`config.mk`:
```
export PLATFORM = asap7
export DESIGN_NAME = fifo_wr_arb
export DESIGN_NICKNAME = d
export VERILOG_FILES = /design/src/rtl/fifo_wr_arb.sv
export SDC_FILE = /design/constraint.sdc
export NUM_CORES = 1
export LEC_CHECK = 0
export ABC_CLOCK_PERIOD_IN_PS = 253
export BUFFER_PORTS_ARGS = -buffer_cell BUFx2_ASAP7_75t_R
export CORE_ASPECT_RATIO = 1.75
export CORE_MARGIN = 1.5
export CORE_UTILIZATION = 44
export CORNER = TC
export CTS_BUF_LIST = BUFx8_ASAP7_75t_R
export DETAILED_ROUTE_END_ITERATION = 12
export GPL_TIMING_DRIVEN = 0
export PLACE_DENSITY_LB_ADDON = 0.25
export SLEW_MARGIN = 20
export SYNTH_ARGS = -nofsm -noshare
export SYNTH_HDL_FRONTEND = slang
export SYNTH_SLANG_ARGS = --single-unit
```
`constraint.sdc`:
```
# times in ps, capacitances in fF
create_clock -name clk -period 253 [get_ports clk]
set_input_delay 25.3 -clock clk [delete_from_list [all_inputs] [get_ports clk]]
set_output_delay 25.3 -clock clk [all_outputs]
set_load 5 [all_outputs]
```
`src/rtl/fifo_wr_arb.sv`:
```
// fifo_wr_arb: round-robin arbiter sharing one FIFO write port among N_REQ requesters in bursts.
// Optional statistics counters are enabled by defining FIFO_WR_ARB_STATS_EN.
module fifo_wr_arb #(
  parameter int N_REQ      = 4,
  parameter int DATA_WIDTH = 8,
  parameter int BURST_MAX  = 4
) (
  input  logic                        clk,
  input  logic                        rst,
  input  logic [N_REQ-1:0]            req,
  input  logic [N_REQ*DATA_WIDTH-1:0] req_data,
  input  logic                        full,
  output logic [N_REQ-1:0]            gnt,
  output logic [N_REQ-1:0]            ack,
  output logic                        w_en,
  output logic [DATA_WIDTH-1:0]       w_data,
  output logic                        busy
`ifdef FIFO_WR_ARB_STATS_EN
  ,
  output logic [N_REQ*16-1:0]         wr_count,
  output logic [15:0]                 stall_count
`endif
);

  localparam int PTR_W = $clog2(N_REQ);
  localparam int CNT_W = $clog2(BURST_MAX + 1);
  localparam logic [PTR_W-1:0] LAST_IDX  = PTR_W'(N_REQ - 1);
  localparam logic [CNT_W-1:0] LAST_BEAT = CNT_W'(BURST_MAX - 1);
  localparam logic [PTR_W:0]   N_WRAP    = (PTR_W + 1)'(N_REQ);

  typedef enum logic {IDLE, BUSY} state_t;

  state_t           state;
  logic [PTR_W-1:0] rr_ptr;
  logic [CNT_W-1:0] beat_cnt;
  logic [PTR_W-1:0] gnt_idx;
  logic [PTR_W-1:0] next_ptr;
  logic [PTR_W-1:0] search_start;
  logic [PTR_W-1:0] found_idx;
  logic [PTR_W:0]   pos;
  logic [N_REQ-1:0] found_onehot;
  logic             found;
  logic             gnt_req;
  logic             release_gnt;

  always_comb begin
    gnt_idx = '0;
    w_data  = '0;
    for (int i = 0; i < N_REQ; i++) begin
      if (gnt[i]) begin
        gnt_idx = PTR_W'(i);
        w_data  = req_data[i*DATA_WIDTH +: DATA_WIDTH];
      end
    end
  end

  assign gnt_req  = |(gnt & req);
  assign w_en     = gnt_req & ~full;
  assign ack      = gnt & {N_REQ{w_en}};
  assign busy     = |gnt;
  assign next_ptr = (gnt_idx == LAST_IDX) ? '0 : gnt_idx + 1'b1;

  // A stalled burst keeps its grant; only a completed burst or a dropped request lets go.
  assign release_gnt  = (state == BUSY) && ((w_en && (beat_cnt == LAST_BEAT)) || !gnt_req);
  assign search_start = (state == BUSY) ? next_ptr : rr_ptr;

  always_comb begin
    found     = 1'b0;
    found_idx = '0;
    pos       = '0;
    for (int k = 0; k < N_REQ; k++) begin
      pos = {1'b0, search_start} + (PTR_W + 1)'(k);
      if (pos >= N_WRAP) pos = pos - N_WRAP;
      if (!found && req[pos[PTR_W-1:0]]) begin
        found     = 1'b1;
        found_idx = pos[PTR_W-1:0];
      end
    end
    found_onehot = {{(N_REQ-1){1'b0}}, 1'b1} << found_idx;
  end

  // Searching from just past the releasing requester makes it the last candidate, so
  // a lone requester is simply re-granted without a bubble.
  always_ff @(posedge clk or negedge rst) begin
    if (!rst) begin
      state    <= IDLE;
      gnt      <= '0;
      rr_ptr   <= '0;
      beat_cnt <= '0;
    end else begin
      case (state)
        IDLE: begin
          if (found) begin
            gnt      <= found_onehot;
            beat_cnt <= '0;
            state    <= BUSY;
          end
        end
        BUSY: begin
          if (release_gnt) begin
            rr_ptr   <= next_ptr;
            beat_cnt <= '0;
            if (found) begin
              gnt <= found_onehot;
            end else begin
              gnt   <= '0;
              state <= IDLE;
            end
          end else if (w_en) begin
            beat_cnt <= beat_cnt + 1'b1;
          end
        end
        default: state <= IDLE;
      endcase
    end
  end

`ifdef FIFO_WR_ARB_STATS_EN
  logic [15:0] wr_cnt [N_REQ];

  always_ff @(posedge clk or negedge rst) begin
    if (!rst) begin
      for (int i = 0; i < N_REQ; i++) wr_cnt[i] <= '0;
      stall_count <= '0;
    end else begin
      for (int i = 0; i < N_REQ; i++) begin
        if (ack[i] && (wr_cnt[i] != 16'hFFFF)) wr_cnt[i] <= wr_cnt[i] + 16'd1;
      end
      if (busy && gnt_req && full && (stall_count != 16'hFFFF)) stall_count <= stall_count + 16'd1;
    end
  end

  always_comb begin
    wr_count = '0;
    for (int i = 0; i < N_REQ; i++) wr_count[i*16 +: 16] = wr_cnt[i];
  end
`endif

endmodule

```
* Word-level counts from Yosys, hierarchy flattened
Cells that the tools add are included.
Storage, ports and cells: flip-flop bits (word level) 10, logic and storage cells 87, bits of input ports 39, output and inout port bits 18
Cells by class: shift-type cells 1, equal/unequal tests 5, order comparisons 8, mux-type cells 40, reductions and logical operators 15, add/subtract/negate cells 9, bitwise logic cells 5
Operator list (number):
- $mux W8 | 4
- $mux W2 | 12
- $lt A2 B3 Y1 const B | 4
- $mux W4 | 3
- $mux W1 | 11
- $ge A3 B3 Y1 const B | 3
- $mux W3 | 3
- $and A4 B4 Y4 | 2
- $bmux W1 S2 | 4
- $pmux W4 S2 | 1
- $reduce_or A4 Y1 | 2
- $sub A2 B1 Y2 const B | 4
- $add A2 B2 Y3 const B | 2
- $pmux W3 S2 | 1
- $reduce_and A2 Y1 | 3
- $logic_and A1 B1 Y1 | 5
- $logic_not A1 Y1 | 4
- $shl A1 B2 Y4 const A | 1
- $add A2 B1 Y3 const B | 1
- $add A3 B1 Y3 const B | 1
- $eq A3 B2 Y1 const B | 1
- $ge A2 B3 Y1 const B | 1
- $ne A3 B2 Y1 const B | 1
- $add A2 B1 Y2 const B | 1
- 7 further kinds | 8

* Depth between registers and ports, before layout
depth after elaboration 24, mapped depth 7, gate-level depth less buffers 6

* Worst setup path before layout
OpenSTA, ideal clock, no wires.
path kind register to register, from register gnt[2], to register gnt[3], stages on the path, launching flop included 7, setup time 27.6 ps, buffers on the path 0, clock period less this slack 287.8 ps, setup slack -34.8 ps, data arrival time 260.2 ps, data required time 225.4 ps, cell sequence DFFASRHQNx1 > AND2x2 > OR3x1 > AND4x1 > AO221x1 > OR3x1 > OAI22x1
Between the ends: word-level cells in the longest chain between the ends 23, elaborated cells between the ends (all ways) 58, classes of those cells add/sub: 8; order compare: 4; eq/ne: 3; shift: 1; mux: 28; bitwise: 2; reduce/logical: 12
Ends and longest elaborated chain:
- start: declaration | RTL line 13 | output logic [N_REQ-1:0] gnt,
- start signal: assignment | RTL line 94 | gnt <= found_onehot;
- start signal: assignment | RTL line 104 | gnt <= found_onehot;
- branches (longest 23 deep; another with $add A2 B1 Y3)
Several ways; the timed one is not identified. The select of a mux whose other input is x is not followed. A chain may end at the register's enable or synchronous reset.

* Final worst setup path
from register gnt[1], to register gnt[3]
Between the ends: word-level cells in the longest chain between the ends 24, elaborated cells between the ends (all ways) 59, classes of those cells add/sub: 8; order compare: 4; eq/ne: 3; shift: 1; mux: 29; bitwise: 2; reduce/logical: 12
Ends and longest elaborated chain:
- branches (longest 24 deep; another with $add A2 B1 Y3)
Several ways; the timed one is not identified. The select of a mux whose other input is x is not followed.

==> flow_results.org <==
** Run status
- The run finished, with violations left.
- The checks that failed: negative setup slack.

** Global route
- The first global-routing pass estimated 745 µm of wire.
- Global Route Usage Sum :: 0.0760
- Number of global-route vias before repair :: 1518
- Largest net degree at the start of global routing :: 11
- Summed over all layers, the global routing overflow is 0.

** Synthesis
- AO21x1_ASAP7_75t_R is the most common cell in the netlist.
- Ranking of synthesized cells by instance count :: 21 x AO21x1_ASAP7_75t_R, 14 x AND2x2_ASAP7_75t_R, 11 x INVx1_ASAP7_75t_R
- The synthesized netlist occupies a cell area of 14.6 µm².
- Sequential area share after synthesis :: 0.259
- DFFASRHQNx1_ASAP7_75t_R takes more of the synthesized area than any other cell.
- Proportion of synthesized flip-flops having asynchronous set or reset :: 1.00
- Post-synthesis share of cell area spent on and, or, nand and nor gates :: 0.272
- Instance count of the mapped netlist :: 123
- Dominant synthesized flop cell :: DFFASRHQNx1_ASAP7_75t_R
- Count of state elements after synthesis :: 10
- Synthesis instantiated 28 different standard cells from the library.
- Dominant combinational cell family by area after synthesis :: compound AO/OA/AOI/OAI gates
- The share of synthesized area in the top cell type comes to 0.259.
- Ranking of synthesized cells by area :: DFFASRHQNx1_ASAP7_75t_R 26%, AO21x1_ASAP7_75t_R 13%, AND2x2_ASAP7_75t_R 8.4%, AO22x1_ASAP7_75t_R 7.2%, NOR2x1_ASAP7_75t_R 5.4%
- Post-synthesis adder-cell area fraction :: 0
- Of the total synthesized cell area, the portion taken by XOR and XNOR cells is 0.
- The compound-cell area share of the yosys netlist was 0.381.
- Each instance of the synthesized netlist takes up on average 0.119 µm².
- Yosys Warn Count :: 1

** Timing
- For the final database, setup skew stands at 1.45 ps.
- Pins Over Slew Limit :: 0
- At the pin with the least slew margin, the transition time is 56.7 ps.
- Worst Setup Slack, final :: -34.6 ps
- Setup violations remaining at the end of the flow were counted as 20.
- RSZ-0062 raised after global routing :: true
- Peak clock frequency supported by timing :: 3480 MHz
- Final period utilization :: 1.14
- Hold Vio Cnt, Final :: 0
- Headroom to the max-slew limit came out at 0.823.
- Fin Hold WS :: 0.458 ps
- Subtracting the final worst setup slack from the clock period gives 288 ps.

** Finish
- Area of the multi-input gates :: 9.71 µm²
- Once layout is complete, the utilization of the core stands at 0.739.
- Total of fill cells in the finished design :: 184
- The sequential cells in the finished layout cover a total of 3.79 µm².
- Number of nets at the end of the flow :: 247
- In the final layout, the share of cells above drive strength 1 is 0.546.
- Relative to the synthesized area, the layout overhead comes to 59.3%.
- Final antenna diode count :: 0

** Drt
- First-pass detailed-route iteration total :: 3
- Routed via count :: 1529
- The count of nets left with antenna violations once routing finished came out at 0.
- After the first detailed-routing iteration, the DRC count stood at 11.
- After detailed routing, the number of vias per cell comes to 5.86.
- Dividing the detail-routed wire length by the instance count gives 1.85 µm.
- Post-route DRC violation count :: 0
- Final routed wirelength across all metal layers :: 483 µm

** Worst setup path
- Reg2Reg Launch Point :: gnt[1]
- CP endpoint kind :: register
- Worst Path Arrival :: 310 ps
- Worst reg-to-reg setup slack :: -35 ps
- The worst setup path is of the reg2reg kind.
- Measured in cells, the most critical reg-to-reg path has a length of 7.
- In this run the worst path has a maximum fanout of 4.
- Worst Setup Start Kind :: register
- The worst register-to-register path ends at gnt[3].
- For the worst setup path, the data required time is 275 ps.

** CTS
- Buffers inserted during clock tree synthesis total 3.
- In this run the number of H-tree levels came out at 1.
- Clock root cell :: BUFx8_ASAP7_75t_R
- Clock tree from TritonCTS :: built
- Latest clock arrival within the worst-skew pair :: 43 ps
- In this run the deepest clock path goes through 2 buffers.
- Post-CTS clock slew at the launch and capture registers of the worst setup and hold paths :: 11 ps
- CTS saw 10 sinks.

** Die
- I/O pins :: 57
- In this run the core area contains 27 standard-cell rows.
- Die Y-Extent :: 10.6 µm
- Area of the die :: 78.1 µm²
- Horizontal extent of the die :: 7.36 µm
- For this configuration, the core starts out at a cell density of 0.464.
- The region available for standard cell placement spans 31.5 µm².

** Min path
- Type of the most critical hold path :: in2async

** Placed design
- Pre-CTS worst setup slack :: -45.5 ps
- Detailed placement finished with a half-perimeter wire length of 370 µm.
- At the end of routability-driven placement, the weighted congestion stood at 0.542.
- Input and output buffers added on the ports amount to 56.

** Power and ir drop
- VDD IR max :: 6730 µV
- Power per cell area :: 24200 nW/µm²
- Overall Power :: 564 µW
- P_leak :: 20.1 nW

** Flow run
- Max-cap violations :: 0
[worst max-delay path by stage]
stage | from | end | depth (start not counted) | slack, ps
final | gnt[1] | gnt[3] | 7 | -35
after global routing | gnt[1] | w_data[3] | 6 | -38
after CTS | gnt[2] | ack[0] | 6 | -33
after detailed placement | gnt[2] | gnt[3] | 6 | -46
after global placement | gnt[2] | gnt[3] | 6 | -43
after floorplan | gnt[2] | gnt[3] | 6 | -32
[state kept, by name (all words and copies together), names as in the netlist]
signal,flops
beat_cnt,3
state,1
rr_ptr,2
gnt,4
[power by group]
part           total (mW)  switching, mW  leakage [nW]  internal [mW]
clock network      0.0720         0.0188         0.955         0.0532
registers          0.0760         0.0161          1.64         0.0599
logic               0.416          0.211          17.5          0.206
[routing by layer]
layer  vias up  track usage  wire length (µm)
M2         806        0.145               156
M4          15       0.0283                69
M6           0            0                 0
M5           0       0.0239                14
M1         598            -                 -
M7           -            0                 0
M3         110        0.167               243
[kinds of logic (layout without fill, tap and decap cells)]
kind of cell	Yosys count	after routing
other	1	10
and+or+nand+nor	42	42
buffers and inverters	19	94
AOI/OAI and AO/OA	51	51
DFF	10	10
[placed cells by master, fill, tap and decap left out, drive strengths merged]
cell type	netlist	final
OAI21	4	4
OR4	3	3
OA21	6	6
OR3	2	2
NOR2	9	9
AND4	2	2
TIEHI	1	10
BUF	5	80
INV	14	14
OA211	2	2
AND3	5	5
NAND2	4	4
AO221	1	1
AO32	2	2
AOI21	1	1
OAI22	3	3
AO21	21	21
NOR3	2	2
OR2	1	1
AND2	14	14
AO22	11	11
DFFASRHQN	10	10
[metrics by stage]
step | setup TNS [ps] | std cells | cell area, µm²
2_1_floorplan | -98.4 | 132 | 15.0
3_3_place_gp | -215 | 242 | 20.7
3_5_place_dp | -248 | 242 | 20.7
4_1_cts | -472 | 260 | 23.1
5_1_grt | -589 | 261 | 23.3
6_report | -479 | 261 | 23.3
[cell type report]
| type | instances | area share |
|---|---|---|
| inverters | 14 | 0.0313 |
| clock buffers | 4 | 0.0301 |
| multi-input cells | 93 | 0.417 |
| tie cells | 10 | 0.0188 |
| plain buffers | 4 | 0.0163 |
| repair buffers | 72 | 0.256 |
| well taps | 54 | 0.0677 |
| flip-flops and latches | 10 | 0.163 |
[critical path, stage by stage (launching register included)]
cell                     delay [ps]
DFFASRHQNx1_ASAP7_75t_R          69
BUFx3_ASAP7_75t_R                28
AND2x4_ASAP7_75t_R               20
OR3x1_ASAP7_75t_R                34
AND4x1_ASAP7_75t_R               20
AO221x2_ASAP7_75t_R              44
OR3x1_ASAP7_75t_R                34
OAI22x1_ASAP7_75t_R              15
[what timing repair did]
action                     CTS  global route
hold endpoints to repair    10             0
setup endpoints to repair   20            20
gates cloned                 1             0
resized for setup           23             1
pin swaps                   10             6
setup buffers               13             1
hold buffers                 1             0
Note: power is estimated with default switching activity, not from simulation.
